==> src/rtl/tt_um_mult_if.sv <==
// Bus bundle for tt_um_mult: run request, activation pairs, config, ternary weights
// and the result stream.
interface tt_um_mult_if #(
  parameter int unsigned MAX_IN_LEN  = 16,
  parameter int unsigned MAX_OUT_LEN = 8
);
  logic                                 ena;
  logic [15:0]                          ui_input;
  logic [6:0]                           ui_param;
  logic [2*MAX_IN_LEN*MAX_OUT_LEN-1:0]  ui_weights;
  logic [15:0]                          uo_output;
  logic                                 uo_valid;
  logic                                 uo_done;

  modport master (
    output ena, ui_input, ui_param, ui_weights,
    input  uo_output, uo_valid, uo_done
  );

  modport slave (
    input  ena, ui_input, ui_param, ui_weights,
    output uo_output, uo_valid, uo_done
  );
endinterface

==> src/rtl/tt_um_mult.sv <==
// Ternary-weight matrix-vector multiplier: consumes two signed activations per cycle,
// accumulates into up to MAX_OUT_LEN sums, then streams the sums out one per cycle.
module tt_um_mult #(
  parameter int unsigned MAX_IN_LEN  = 16,
  parameter int unsigned MAX_OUT_LEN = 8
) (
  input logic         clk,
  input logic         rst,
  tt_um_mult_if.slave bus
);

  typedef enum logic [1:0] {StIdle, StMult, StOut, StDone} state_e;

  state_e      state_q, state_d;
  logic        ena_q, ena_d;
  logic [6:0]  param_q, param_d;
  logic [3:0]  pair_q, pair_d;
  logic [3:0]  idx_q, idx_d;
  logic [15:0] acc_q [MAX_OUT_LEN];
  logic [15:0] acc_d [MAX_OUT_LEN];
  logic [15:0] out_q, out_d;
  logic        valid_q, valid_d;
  logic        done_q, done_d;

  logic [1:0]  w_hi [MAX_OUT_LEN];
  logic [1:0]  w_lo [MAX_OUT_LEN];
  logic        start, last_pair, drop_lo, last_idx;

  function automatic logic [15:0] tern(logic [1:0] w, logic [7:0] x);
    logic [15:0] xs;
    xs = {{8{x[7]}}, x};
    case (w)
      2'b01:   return xs;
      2'b11:   return 16'd0 - xs;
      default: return 16'd0;
    endcase
  endfunction

  assign start     = bus.ena & ~ena_q;
  // Last pair index is (in_len-1)>>1; an odd in_len leaves the final low byte unused.
  assign last_pair = (pair_q == {1'b0, param_q[6:4]});
  assign drop_lo   = last_pair & ~param_q[3];
  assign last_idx  = (idx_q == {1'b0, param_q[2:0]});

  // Weight rows 2k and 2k+1 for the current pair; rows past MAX_IN_LEN read as zero.
  always_comb begin
    for (int j = 0; j < int'(MAX_OUT_LEN); j++) begin
      w_hi[j] = 2'b00;
      w_lo[j] = 2'b00;
      for (int i = 0; i < int'(MAX_IN_LEN); i++) begin
        if (i == 2 * int'(pair_q))     w_hi[j] = bus.ui_weights[2*(i*MAX_OUT_LEN+j) +: 2];
        if (i == 2 * int'(pair_q) + 1) w_lo[j] = bus.ui_weights[2*(i*MAX_OUT_LEN+j) +: 2];
      end
    end
  end

  always_comb begin
    state_d = state_q;
    ena_d   = bus.ena;
    param_d = param_q;
    pair_d  = pair_q;
    idx_d   = idx_q;
    acc_d   = acc_q;
    out_d   = out_q;
    valid_d = valid_q;
    done_d  = done_q;

    case (state_q)
      StIdle: begin
        done_d = 1'b0;
        if (start) begin
          param_d = bus.ui_param;
          pair_d  = 4'd0;
          idx_d   = 4'd0;
          for (int j = 0; j < int'(MAX_OUT_LEN); j++) acc_d[j] = 16'd0;
          state_d = StMult;
        end
      end
      StMult: begin
        if (!bus.ena) begin
          state_d = StIdle;
          valid_d = 1'b0;
          out_d   = 16'd0;
        end else begin
          for (int j = 0; j < int'(MAX_OUT_LEN); j++) begin
            if (j <= int'(param_q[2:0])) begin
              acc_d[j] = acc_q[j] + tern(w_hi[j], bus.ui_input[15:8])
                       + (drop_lo ? 16'd0 : tern(w_lo[j], bus.ui_input[7:0]));
            end
          end
          if (last_pair) begin
            idx_d   = 4'd0;
            state_d = StOut;
          end else begin
            pair_d = pair_q + 4'd1;
          end
        end
      end
      StOut: begin
        if (!bus.ena) begin
          state_d = StIdle;
          valid_d = 1'b0;
          out_d   = 16'd0;
        end else begin
          for (int j = 0; j < int'(MAX_OUT_LEN); j++) begin
            if (int'(idx_q) == j) out_d = acc_q[j];
          end
          valid_d = 1'b1;
          if (last_idx) state_d = StDone;
          else          idx_d   = idx_q + 4'd1;
        end
      end
      StDone: begin
        valid_d = 1'b0;
        done_d  = 1'b1;
        state_d = StIdle;
      end
      default: state_d = StIdle;
    endcase
  end

  always_ff @(posedge clk or posedge rst) begin
    if (rst) begin
      state_q <= StIdle;
      ena_q   <= 1'b0;
      param_q <= 7'h7F;
      pair_q  <= 4'd0;
      idx_q   <= 4'd0;
      for (int j = 0; j < int'(MAX_OUT_LEN); j++) acc_q[j] <= 16'd0;
      out_q   <= 16'd0;
      valid_q <= 1'b0;
      done_q  <= 1'b0;
    end else begin
      state_q <= state_d;
      ena_q   <= ena_d;
      param_q <= param_d;
      pair_q  <= pair_d;
      idx_q   <= idx_d;
      acc_q   <= acc_d;
      out_q   <= out_d;
      valid_q <= valid_d;
      done_q  <= done_d;
    end
  end

  assign bus.uo_output = out_q;
  assign bus.uo_valid  = valid_q;
  assign bus.uo_done   = done_q;

endmodule

==> src/flat_wrapper.sv <==
// flat-port wrapper written by rule: the top's interface ports become plain ports
module tt_um_mult_flat 
#(
  parameter int unsigned MAX_IN_LEN  = 16,
  parameter int unsigned MAX_OUT_LEN = 8
)
  (clk, rst, bus_ena, bus_ui_input, bus_ui_param, bus_ui_weights, bus_uo_output, bus_uo_valid, bus_uo_done);
  tt_um_mult_if #(.MAX_IN_LEN(MAX_IN_LEN), .MAX_OUT_LEN(MAX_OUT_LEN)) bus_i ();
  input logic clk;
  input logic rst;
  input wire logic [$bits(bus_i.ena)-1:0] bus_ena;
  input wire logic [$bits(bus_i.ui_input)-1:0] bus_ui_input;
  input wire logic [$bits(bus_i.ui_param)-1:0] bus_ui_param;
  input wire logic [$bits(bus_i.ui_weights)-1:0] bus_ui_weights;
  output wire logic [$bits(bus_i.uo_output)-1:0] bus_uo_output;
  output wire logic [$bits(bus_i.uo_valid)-1:0] bus_uo_valid;
  output wire logic [$bits(bus_i.uo_done)-1:0] bus_uo_done;
  assign bus_i.ena = bus_ena;
  assign bus_i.ui_input = bus_ui_input;
  assign bus_i.ui_param = bus_ui_param;
  assign bus_i.ui_weights = bus_ui_weights;
  assign bus_uo_output = bus_i.uo_output;
  assign bus_uo_valid = bus_i.uo_valid;
  assign bus_uo_done = bus_i.uo_done;
  tt_um_mult #(.MAX_IN_LEN(MAX_IN_LEN), .MAX_OUT_LEN(MAX_OUT_LEN)) u_core (.clk(clk), .rst(rst), .bus(bus_i));
endmodule
==> config.mk <==
export PLATFORM = ihp-sg13g2
export DESIGN_NAME = tt_um_mult_flat
export DESIGN_NICKNAME = d
export VERILOG_FILES = /design/src/rtl/tt_um_mult_if.sv /design/src/rtl/tt_um_mult.sv /design/src/flat_wrapper.sv
export SDC_FILE = /design/constraint.sdc
export NUM_CORES = 1
export LEC_CHECK = 0
export BUFFER_PORTS_ARGS = -buffer_cell sg13g2_buf_2
export CORE_ASPECT_RATIO = 0.75
export CORE_MARGIN = 20
export CORE_UTILIZATION = 50
export DETAILED_ROUTE_END_ITERATION = 12
export GPL_TIMING_DRIVEN = 0
export HOLD_SLACK_MARGIN = 0.06
export PLACE_DENSITY = 0.69
export SYNTH_ARGS = -nofsm -noshare
export SYNTH_HDL_FRONTEND = slang
export SYNTH_SLANG_ARGS = --single-unit
==> constraint.sdc <==
create_clock -name clk -period 4.8 [get_ports clk]
set_input_delay 0.48 -clock clk [delete_from_list [all_inputs] [get_ports clk]]
set_output_delay 0.48 -clock clk [all_outputs]
set_load 0.02 [all_outputs]
==> results of run 1 <==
logic make-up after synthesis:
| kind of cell | share of synthesized area (%) |
|---|---|
| AND/OR/NAND/NOR | 31.6 |
| AO/OA/AOI/OAI | 23.8 |
| multiplexers | 5.19 |
| XOR/XNOR | 8.77 |
| flip-flops | 17.9 |
| buffers and inverters | 12.6 |
area by class of cell:
class                      count  area (um^2)  share of cell area [%]
multi-input combinational   3075        31300                    60.3
sequential                   164         8030                    15.5
buffer                       563         4880                    9.42
timing repair buffer         533         4590                    8.86
clock buffer                  49         2220                    4.29
inverter                     149          813                    1.57
clock inverter                 4         21.8                  0.0420
flip-flops by register name, indices dropped and copies added, names as in the netlist:
register              flops
u_core.bus.uo_valid       1
u_core.acc_q            128
u_core.bus.uo_done        1
u_core.pair_q             4
u_core.bus.uo_output     16
u_core.idx_q              4
u_core.param_q            7
u_core.state_q            2
u_core.ena_q              1
where the power goes:
part           total [mW]  switching (mW)  internal, mW
combinational        10.4            6.30          4.13
clock                2.09           0.608          1.48
sequential           2.48          0.0675          2.41
total                15.0            6.98          8.02
worst register-to-register path, delay by kind of cell, from the launching register on:
family / cells / stage delay, ps
and+or+nand+nor: 4 / 550
xor gates and xnor gates: 1 / 210
DFF: 1 / 170
buffers and inverters: 14 / 2080
muxes: 1 / 140
AOI/OAI and AO/OA: 11 / 1380
cells in the final DEF (no fill, tap or decap), types with 10 or more instances in the layout:
master,n
nor2_1,395
nor3_1,106
mux4_1,12
and3_1,34
mux2_1,102
inv_1,152
a221oi_1,72
xnor2_1,222
nand2_1,386
nor2b_1,60
a21oi_1,338
or2_1,59
nand2b_1,101
and4_1,14
a21o_1,125
or4_1,10
nand4_1,51
nor4_1,34
xor2_1,49
buf_1,656
and2_1,104
buf_4,41
buf_8,17
o21ai_1,400
nand3_1,147
buf_16,56
buf_2,375
dfrbpq_1,164
a22oi_1,119
or3_1,39
nand3b_1,61
cell usage after synthesis, types with 10 or more instances:
master / count / area [um^2]
nand3b_1: 61 / 775
buf_2: 60 / 544
mux2_1: 103 / 1870
nand2b_1: 101 / 916
xor2_1: 49 / 711
and4_1: 14 / 203
a21oi_1: 344 / 3120
xnor2_1: 222 / 3220
and2_1: 105 / 953
and3_1: 34 / 432
nor2_1: 401 / 2910
a21o_1: 125 / 1590
buf_1: 463 / 3360
nor2b_1: 60 / 544
nand2_1: 387 / 2810
nor4_1: 40 / 435
nand3_1: 147 / 1330
nand4_1: 51 / 555
mux4_1: 12 / 457
or4_1: 10 / 145
inv_1: 148 / 806
o21ai_1: 400 / 3630
or3_1: 39 / 495
nor3_1: 110 / 998
or2_1: 59 / 535
a22oi_1: 119 / 1290
buf_4: 21 / 305
buf_8: 14 / 330
a221oi_1: 72 / 1050
dfrbpq_1: 164 / 8030
stage by stage:
| stage | area (um^2) | TNS (ps) | power (mW) | setup WS [ps] |
|---|---|---|---|---|
| final | 51900 | 0 | 15.0 | 180 |
| after global routing | 51900 | -169 | 15.9 | -73.3 |
| after CTS | 51400 | 0 | 14.6 | 3.32 |
| after detailed placement | 49000 | -25260 | 12.4 | -914 |
| after global placement | 47400 | -51510 | 12.0 | -482 |
| after floorplan | 44800 | 0 | 9.94 | 1320 |
metal layers:
layer | global-route usage, % | share of wire, % | up-vias
Metal2 | 33.8 | 40 | 14315
Metal3 | 29.6 | 50 | 1565
Metal5 | 0.259 | 0.67 | -
Metal4 | 1.71 | 9.6 | 60
Metal1 | - | - | 14660
final timing paths:
path / start / endpoint / slack, ps / cells after the start
min in group asynchronous: rst / u_core.acc_q[82] / 820 / 3
hold / removal: bus_ena / u_core.ena_q / 270 / 1
setup reg to reg: u_core.pair_q[3] / u_core.acc_q[109] / 180 / 31
max in group asynchronous: rst / u_core.acc_q[0] / 3300 / 6
hold reg to reg: u_core.bus.uo_output[11] / u_core.bus.uo_output[11] / 280 / 2
setup / recovery: u_core.pair_q[3] / u_core.acc_q[109] / 180 / 31
what timing repair did:
item | in CTS | in global routing
resized for setup | 43 | 57
hold buffers | 0 | 0
pin swaps | 9 | 28
setup buffers | 4 | 26
endpoints found under the setup margin | 54 | 44
==> reports/results.tsv, run 1 <==
metric	value	unit
outcome	finished, violations left	
failing checks	max-fanout violations	
Max-Cap Viols	0	
Root Driver	buf_16	
synthesized flop and latch total	164	
Mapped Area	0.0448	mm^2
Longest Clk Path Bufs	3	
Max Clock Skew	11.4	ps
critical path launch point type	register	
Min Clock Period, post-route	4620	ps
CTS tree	done	
fin. max-slew vios	0	
GRT Overall Usage	16.2	%
RSZ-0062 raised after global routing	yes	
routed wl Metal3	74600	um
vias per std cell	6.74	
Buffers on Ports	285	
DR DRC count	0	
fin util	59.2	%
Critical Path Fanout Max	8	
die area	0.115	mm^2
CTS buffer count	49	
P_leak	2490	nW
Crit path arrival time	4810	ps
Tapcell Cnt	0	
Mean Syn Cell Area	11.3	um^2
worst endpoint required time	4990	ps
CP Capture Type	register	
clock edge transition at the registers on the reported setup and hold paths	30	ps
worst skew pair latency	310	ps
worst hold margin	269	ps
first-pass GRT wire length	214000	um
Initial Util	51.2	%
Overflow after GRT	0	
number of distinct library cells after synthesis	37	
Buffers & Inverters on Critical Path	14	
Die Span Y	299	um
first drt pass iteration count	5	
cells after synthesis	3953	
DR WL/cell	32.8	um
largest net degree at the start of global routing	17	
Most used DFF post-synth	dfrbpq_1	
P per Cell Area	289	mW/mm^2
worst slew pin tran	411	ps
WL Metal2	59200	um
FP Rows	67	
# clock sinks	164	
I/O Pins	300	
Filler cells	5121	
WL Metal4	14200	um
initial DRC count	2489	
Hold Vio Cnt, Final	0	
HP Class	primary input to register	
vias in the first global route	29110	
Syn Nets	4235	
Ant. Diodes	0	
routed vias	30600	
cell family with most CP delay	buffers and inverters	
fmax	216	MHz
critical path class	register to register	
Max H-tree Level	5	
share of layout cells above drive strength 1	11.6	%
Core Footprint	0.0875	mm^2
Max-slew headroom	83.6	%
Most common cell on crit path	buf_2	
routability cong.	0.638	
Final period util	96.2	%
max-fanout violation count	1	
Slowest cell on crit path	buf_1	
final setup fails	0	
area overhead of the layout relative to synthesis	15.7	%
DP Cell Count	4456	
Yosys warning count	1	
Die W	386	um
hpwl dp	125000	um
Post-Route WL	149000	um
peak supply drop	13100	uV
Layout Cells excl Fill	4537	
Final #Nets	4817	
sequential-to-total area share from yosys stat	17.9	%
initial antenna violation count	0	
CP max stage delay	220	ps
ANT nets after route	0	
Note: power is estimated with default switching activity, not from simulation.
==> run 2: changes to the inputs <==
Settings changed: CORE_UTILIZATION 50 to 60, CTS_CLUSTER_SIZE set to 4, PLACE_DENSITY 0.69 to 0.79.
==> run 2 against run 1 <==
The run still ends with max-fanout violations unresolved; sequential power is essentially flat; cell area fell by 0.30%; sequential share of layout area about the same; combinational power about the same; clock power hardly changed; critical endpoint is now u_core.acc_q[15]; largest power group unchanged.
==> reports/results.tsv, run 2 (synthesized netlist as in run 1, its figures left out) <==
metric	value	unit
outcome	finished, violations left	
failing checks	max-fanout violations	
Min Clock Period, post-route	4630	ps
reg2reg path depth	36	
Most common cell on crit path	buf_4	
CP startpoint	u_core.pair_q[0]	
CTS buffer count	49	
Filler cells	3804	
Buffers on Ports	285	
DP Cell Count	4455	
peak supply drop	18500	uV
first-pass GRT wire length	212000	um
Crit path arrival time	4800	ps
Sequential Area	0.00803	mm^2
pre-CTS WS	-788	ps
critical path class	register to register	
Slowest cell on crit path	nor4_2	
Final Instance Area	0.0517	mm^2
Longest Clk Path Bufs	3	
ANT nets after route	0	
Initial Util	61.7	%
Hold Crit Depth	1	
highest-count cells in the layout ignoring fill and taps	buf_1, o21ai_1, nor2_1	
Core Footprint	0.0727	mm^2
hpwl dp	121000	um
max-fanout violation count	1	
Max Clock Skew	18.5	ps
CP Capture Type	register	
largest register by flop count	u_core.acc_q	
Comb power frac	69.5	%
area overhead of the layout relative to synthesis	15.3	%
vias in the first global route	29423	
routability cong.	0.654	
max FFs per register	128	
Die W	356	um
Sw Ratio	46.6	%
GRT Overall Usage	18.6	%
Max-slew headroom	78.4	%
worst slew pin tran	541	ps
initial antenna violation count	0	
fmax	216	MHz
routed vias	30898	
FF-to-FF Start	u_core.pair_q[0]	
P_sw	6.99	mW
Tapcell Cnt	0	
Critical Path Fanout Max	8	
Min-Delay Endpoint	u_core.ena_q	
Max-Cap Viols	0	
die area	0.0984	mm^2
DR WL/cell	32.1	um
fin. max-slew vios	0	
CTS tree	done	
worst skew pair latency	310	ps
Layout Cells excl Fill	4527	
# clock sinks	164	
worst setup margin	174	ps
Die Span Y	277	um
critical path launch point type	register	
largest net degree at the start of global routing	17	
Ant. Diodes	0	
FP Rows	61	
share of layout cells above drive strength 1	11.4	%
clock share of power	13.9	%
R2R Setup Slk	170	ps
commonest non-fill, non-tap cell in the layout	buf_1	
sequential share of power	16.6	%
CP max stage delay	210	ps
worst endpoint required time	4970	ps
P_leak	1610	nW
DR DRC count	0	
HP Start	bus_ena	
Post-Route WL	145000	um
Hold Vio Cnt, Final	0	
HP Class	primary input to register	
first drt pass iteration count	5	
Overflow after GRT	0	
Post-DP Area	0.0490	mm^2
vias per std cell	6.83	
worst hold margin	275	ps
Final period util	96.4	%
footprint of the multi-input gates	0.0313	mm^2
Root Driver	buf_16	
Final #Nets	4807	
P per Cell Area	290	mW/mm^2
P_int	8.00	mW
final setup fails	0	
I/O Pins	300	
reg-to-reg endpoint	u_core.acc_q[15]	
Max H-tree Level	5	
initial DRC count	2553	
clock edge transition at the registers on the reported setup and hold paths	30	ps
[run 2: metrics by stage]
stage | utilization (%) | setup TNS [ps] | power (mW)
after floorplan | - | 0 | 9.94
after CTS | 70.6 | 0 | 14.5
final | 71.1 | 0 | 15.0
after global placement | 65.2 | -28460 | 11.9
after detailed placement | 67.4 | -17670 | 12.4
after global routing | 71.1 | -13.5 | 15.8
[run 2: worst max path at each step]
stage / end / cells past startpoint
2_1_floorplan: u_core.acc_q[0] / 1
3_3_place_gp: u_core.acc_q[113] / 2
3_5_place_dp: u_core.acc_q[126] / 32
4_1_cts: u_core.acc_q[92] / 34
5_1_grt: u_core.acc_q[15] / 36
6_report: u_core.acc_q[15] / 36
[run 2: critical path: cells and delay by family (launching register included)]
kind | cells | cell delay, ps
AND/OR/NAND/NOR | 8 | 1000
flip-flops | 1 | 190
multiplexers | 1 | 190
buffers and inverters | 18 | 2120
AO/OA/AOI/OAI | 7 | 800
XOR/XNOR | 2 | 200
[run 2: layer usage]
metal   track usage, %  routed length, um  share of wire, %  vias up
Metal1               -                  -                 -    14631
Metal3            34.0              72400                50     1952
Metal2            37.9              55600                38    14209
Metal4            2.65              16300                11      106
Metal5           0.286               1130              0.78        -
[run 2: what timing repair did]
item | CTS | global route
setup buffers | 3 | 16
resized for setup | 31 | 52
endpoints found under the setup margin | 46 | 40
hold buffers | 0 | 0
pin swaps | 3 | 16
cloned | 0 | 0
[run 2: power by group through the flow]
stage / clock network, mW / logic [mW] / registers (mW)
2_1_floorplan: 0 / 7.45 / 2.49
3_3_place_gp: 0 / 9.41 / 2.51
3_5_place_dp: 0 / 9.86 / 2.50
5_1_grt: 2.14 / 11.2 / 2.50
6_report: 2.09 / 10.4 / 2.48
4_1_cts: 2.08 / 9.97 / 2.48
[run 2: area by class of cell]
type	instances	area share [%]
Multi-Input combinational cell	3075	60.5
Sequential cell	164	15.5
Buffer	565	9.42
Timing Repair Buffer	521	8.67
Clock buffer	49	4.30
Inverter	149	1.57
Clock inverter	4	0.0421
==> run 3: changes to the inputs <==
Settings changed: ABC_AREA set to 1, PLACE_DENSITY 0.79 to 0.8.
==> run 3 against run 2 <==
The run still ends with max-fanout violations unresolved; first-iteration DRC count down 11%; clock skew grew 4.9 ps; cell area is 15% lower; die area fell by 13%; critical endpoint unchanged; synthesized cell count shrank 13%; highest routed layer unchanged; global-route usage increased by 0.51 points; core utilization decreased by 0.81 points; register-to-register slack improved by 160 ps; via count decreased by 16%; largest cell class unchanged; wire length down 13%; count of clock-buffer cells in the layout stayed put.
==> reports/results.tsv, run 3 <==
metric	value	unit
# clock sinks	164	
critical path launch point type	register	
vias in the first global route	24184	
CP Capture Type	register	
Filler cells	3228	
Mean Syn Cell Area	11.0	um^2
WL Metal4	13300	um
worst hold margin	269	ps
sequential-to-total area share from yosys stat	21.1	%
initial DRC count	2274	
number of distinct library cells after synthesis	33	
Max Clock Skew	23.5	ps
Post-synth top cells	nand2_1, inv_1, nand3_1, o21ai_1, nor2_1	
Slowest cell on crit path	dfrbpq_1	
footprint of the multi-input gates	0.0247	mm^2
highest-count cells in the layout ignoring fill and taps	nand2_1, inv_1, nand3_1	
Post-Route WL	126000	um
largest register by flop count	u_core.acc_q	
outcome	finished, violations left	
critical path class	register to register	
vias per std cell	6.60	
die area	0.0855	mm^2
Overflow after GRT	0	
FF-to-FF Start	u_core.pair_q[0]	
Max-Cap Viols	0	
WL Metal2	52000	um
Die W	331	um
first drt pass iteration count	6	
routability cong.	0.606	
Longest Clk Path Bufs	3	
Synth area leader	dfrbpq_1	
worst skew pair latency	310	ps
I/O Pins	300	
Tapcell Cnt	0	
max FFs per register	128	
initial antenna violation count	0	
ANT nets after route	0	
Ant. Diodes	0	
worst slew pin tran	397	ps
Buffers on Ports	288	
ranking of synthesized cells by area	dfrbpq_1, nand2_1, nand3_1	
Root Driver	buf_16	
reg-to-reg endpoint	u_core.acc_q[15]	
clock edge transition at the registers on the reported setup and hold paths	20	ps
most common cell in the netlist	nand2_1	
GRT Overall Usage	19.1	%
Final #Nets	4209	
Crit path arrival time	4640	ps
CTS tree	done	
Mapped Area	0.0381	mm^2
HP Class	primary input to register	
routed wl Metal3	57300	um
commonest non-fill, non-tap cell in the layout	nand2_1	
Min-Delay Endpoint	u_core.ena_q	
DR DRC count	0	
max-fanout violation count	1	
worst endpoint required time	4980	ps
hpwl dp	104000	um
Core Footprint	0.0626	mm^2
CTS Hold Bufs	0	
Sequential Area	0.00803	mm^2
Initial Util	60.9	%
reg2reg path depth	41	
Max H-tree Level	5	
R2R Setup Slk	340	ps
synthesized flop and latch total	164	
FP Rows	57	
RSZ-0062 raised after global routing	no	
fin. max-slew vios	0	
area overhead of the layout relative to synthesis	15.4	%
Top Metal Used	Metal5	
Max-slew headroom	84.2	%
final setup fails	0	
Most used DFF post-synth	dfrbpq_1	
largest net degree at the start of global routing	17	
Yosys warning count	1	
Final period util	92.9	%
Syn Nets	3739	
fmax	224	MHz
Hold Vio Cnt, Final	0	
Min Clock Period, post-route	4460	ps
share of Yosys cell area claimed by the top area cell type	21.1	%
share of layout cells above drive strength 1	18.9	%
failing checks	max-fanout violations	
DR WL/cell	32.1	um
Hold Crit Depth	1	
Die Span Y	258	um
CP startpoint	u_core.pair_q[0]	
cells after synthesis	3457	
CP max stage delay	200	ps
CTS buffer count	49	
Critical Path Fanout Max	8	
first-pass GRT wire length	183000	um
HP Start	bus_ena	
routed vias	25912	
[run 3: cell types whose count changed in the layout (fill, tap and decap cells not counted), sizes merged, moves of 84 or more]
cell / delta
nor3: -87
a21oi: -89
a21o: -107
nand2: +495
buf: -457
nand3: +187
inv: +234
mux2: -103
and2: -84
[run 3: area by class of cell]
| cell class | count | area share (%) |
|---|---|---|
| Inverter | 383 | 4.98 |
| Clock buffer | 49 | 5.05 |
| Timing Repair Buffer | 419 | 8.23 |
| Sequential cell | 164 | 18.3 |
| Buffer | 210 | 7.35 |
| Clock inverter | 4 | 0.0495 |
| Multi-Input combinational cell | 2700 | 56.1 |
[run 3: worst max path at each step]
| stage | endpoint | slack (ps) | cells after the start |
|---|---|---|---|
| after global placement | u_core.acc_q[83] | -150 | 2 |
| after CTS | u_core.acc_q[15] | 90 | 41 |
| after detailed placement | u_core.acc_q[15] | -850 | 40 |
| after global routing | u_core.acc_q[63] | 70 | 40 |
| final | u_core.acc_q[15] | 340 | 41 |
| after floorplan | u_core.acc_q[0] | 1320 | 1 |
[run 3: logic make-up (layout without fill, tap and decap cells)]
| kind of cell | Yosys count | in the layout | share of synthesized area [%] |
|---|---|---|---|
| compound gates | 684 | 684 | 17.0 |
| xor+xnor | 182 | 182 | 6.93 |
| buf+inv | 593 | 1065 | 14.2 |
| simple gates | 1834 | 1834 | 40.8 |
| flops | 164 | 164 | 21.1 |
[run 3: metrics by stage]
| stage | setup slack (ps) | area, um^2 | TNS [ps] | std cells | utilization (%) |
|---|---|---|---|---|---|
| floorplan | 1320 | 38100 | 0 | 3457 | - |
| global placement | -151 | 40700 | -10100 | 3745 | 65.1 |
| detailed placement | -853 | 41700 | -35100 | 3874 | 66.6 |
| CTS | 90.2 | 43900 | 0 | 3928 | 70.2 |
| global route | 69.0 | 44000 | 0 | 3929 | 70.3 |
| finish | 339 | 44000 | 0 | 3929 | 70.3 |
[run 3: repair_timing]
action,in CTS,in global routing
setup buffers,1,1
setup endpoints to repair,72,28
pin swaps,0,0
resized for setup,9,6
[run 3: worst max-delay path, delay by kind of cell (launching register included)]
family	cells	cell delay, ps
xor gates and xnor gates	1	90
DFF	1	200
AOI/OAI and AO/OA	1	40
and+or+nand+nor	17	1400
buffers and inverters	22	2590
[run 3: layer usage]
layer   vias up  GRT usage, %
Metal2    11660          41.3
Metal4      191          2.29
Metal1    12173             -
Metal5        -          1.33
Metal3     1888          32.4
Power of run 3 is left out: the tool's default activity adds up to more than one toggle a clock period on the data nets, which glitch-free logic cannot reach.
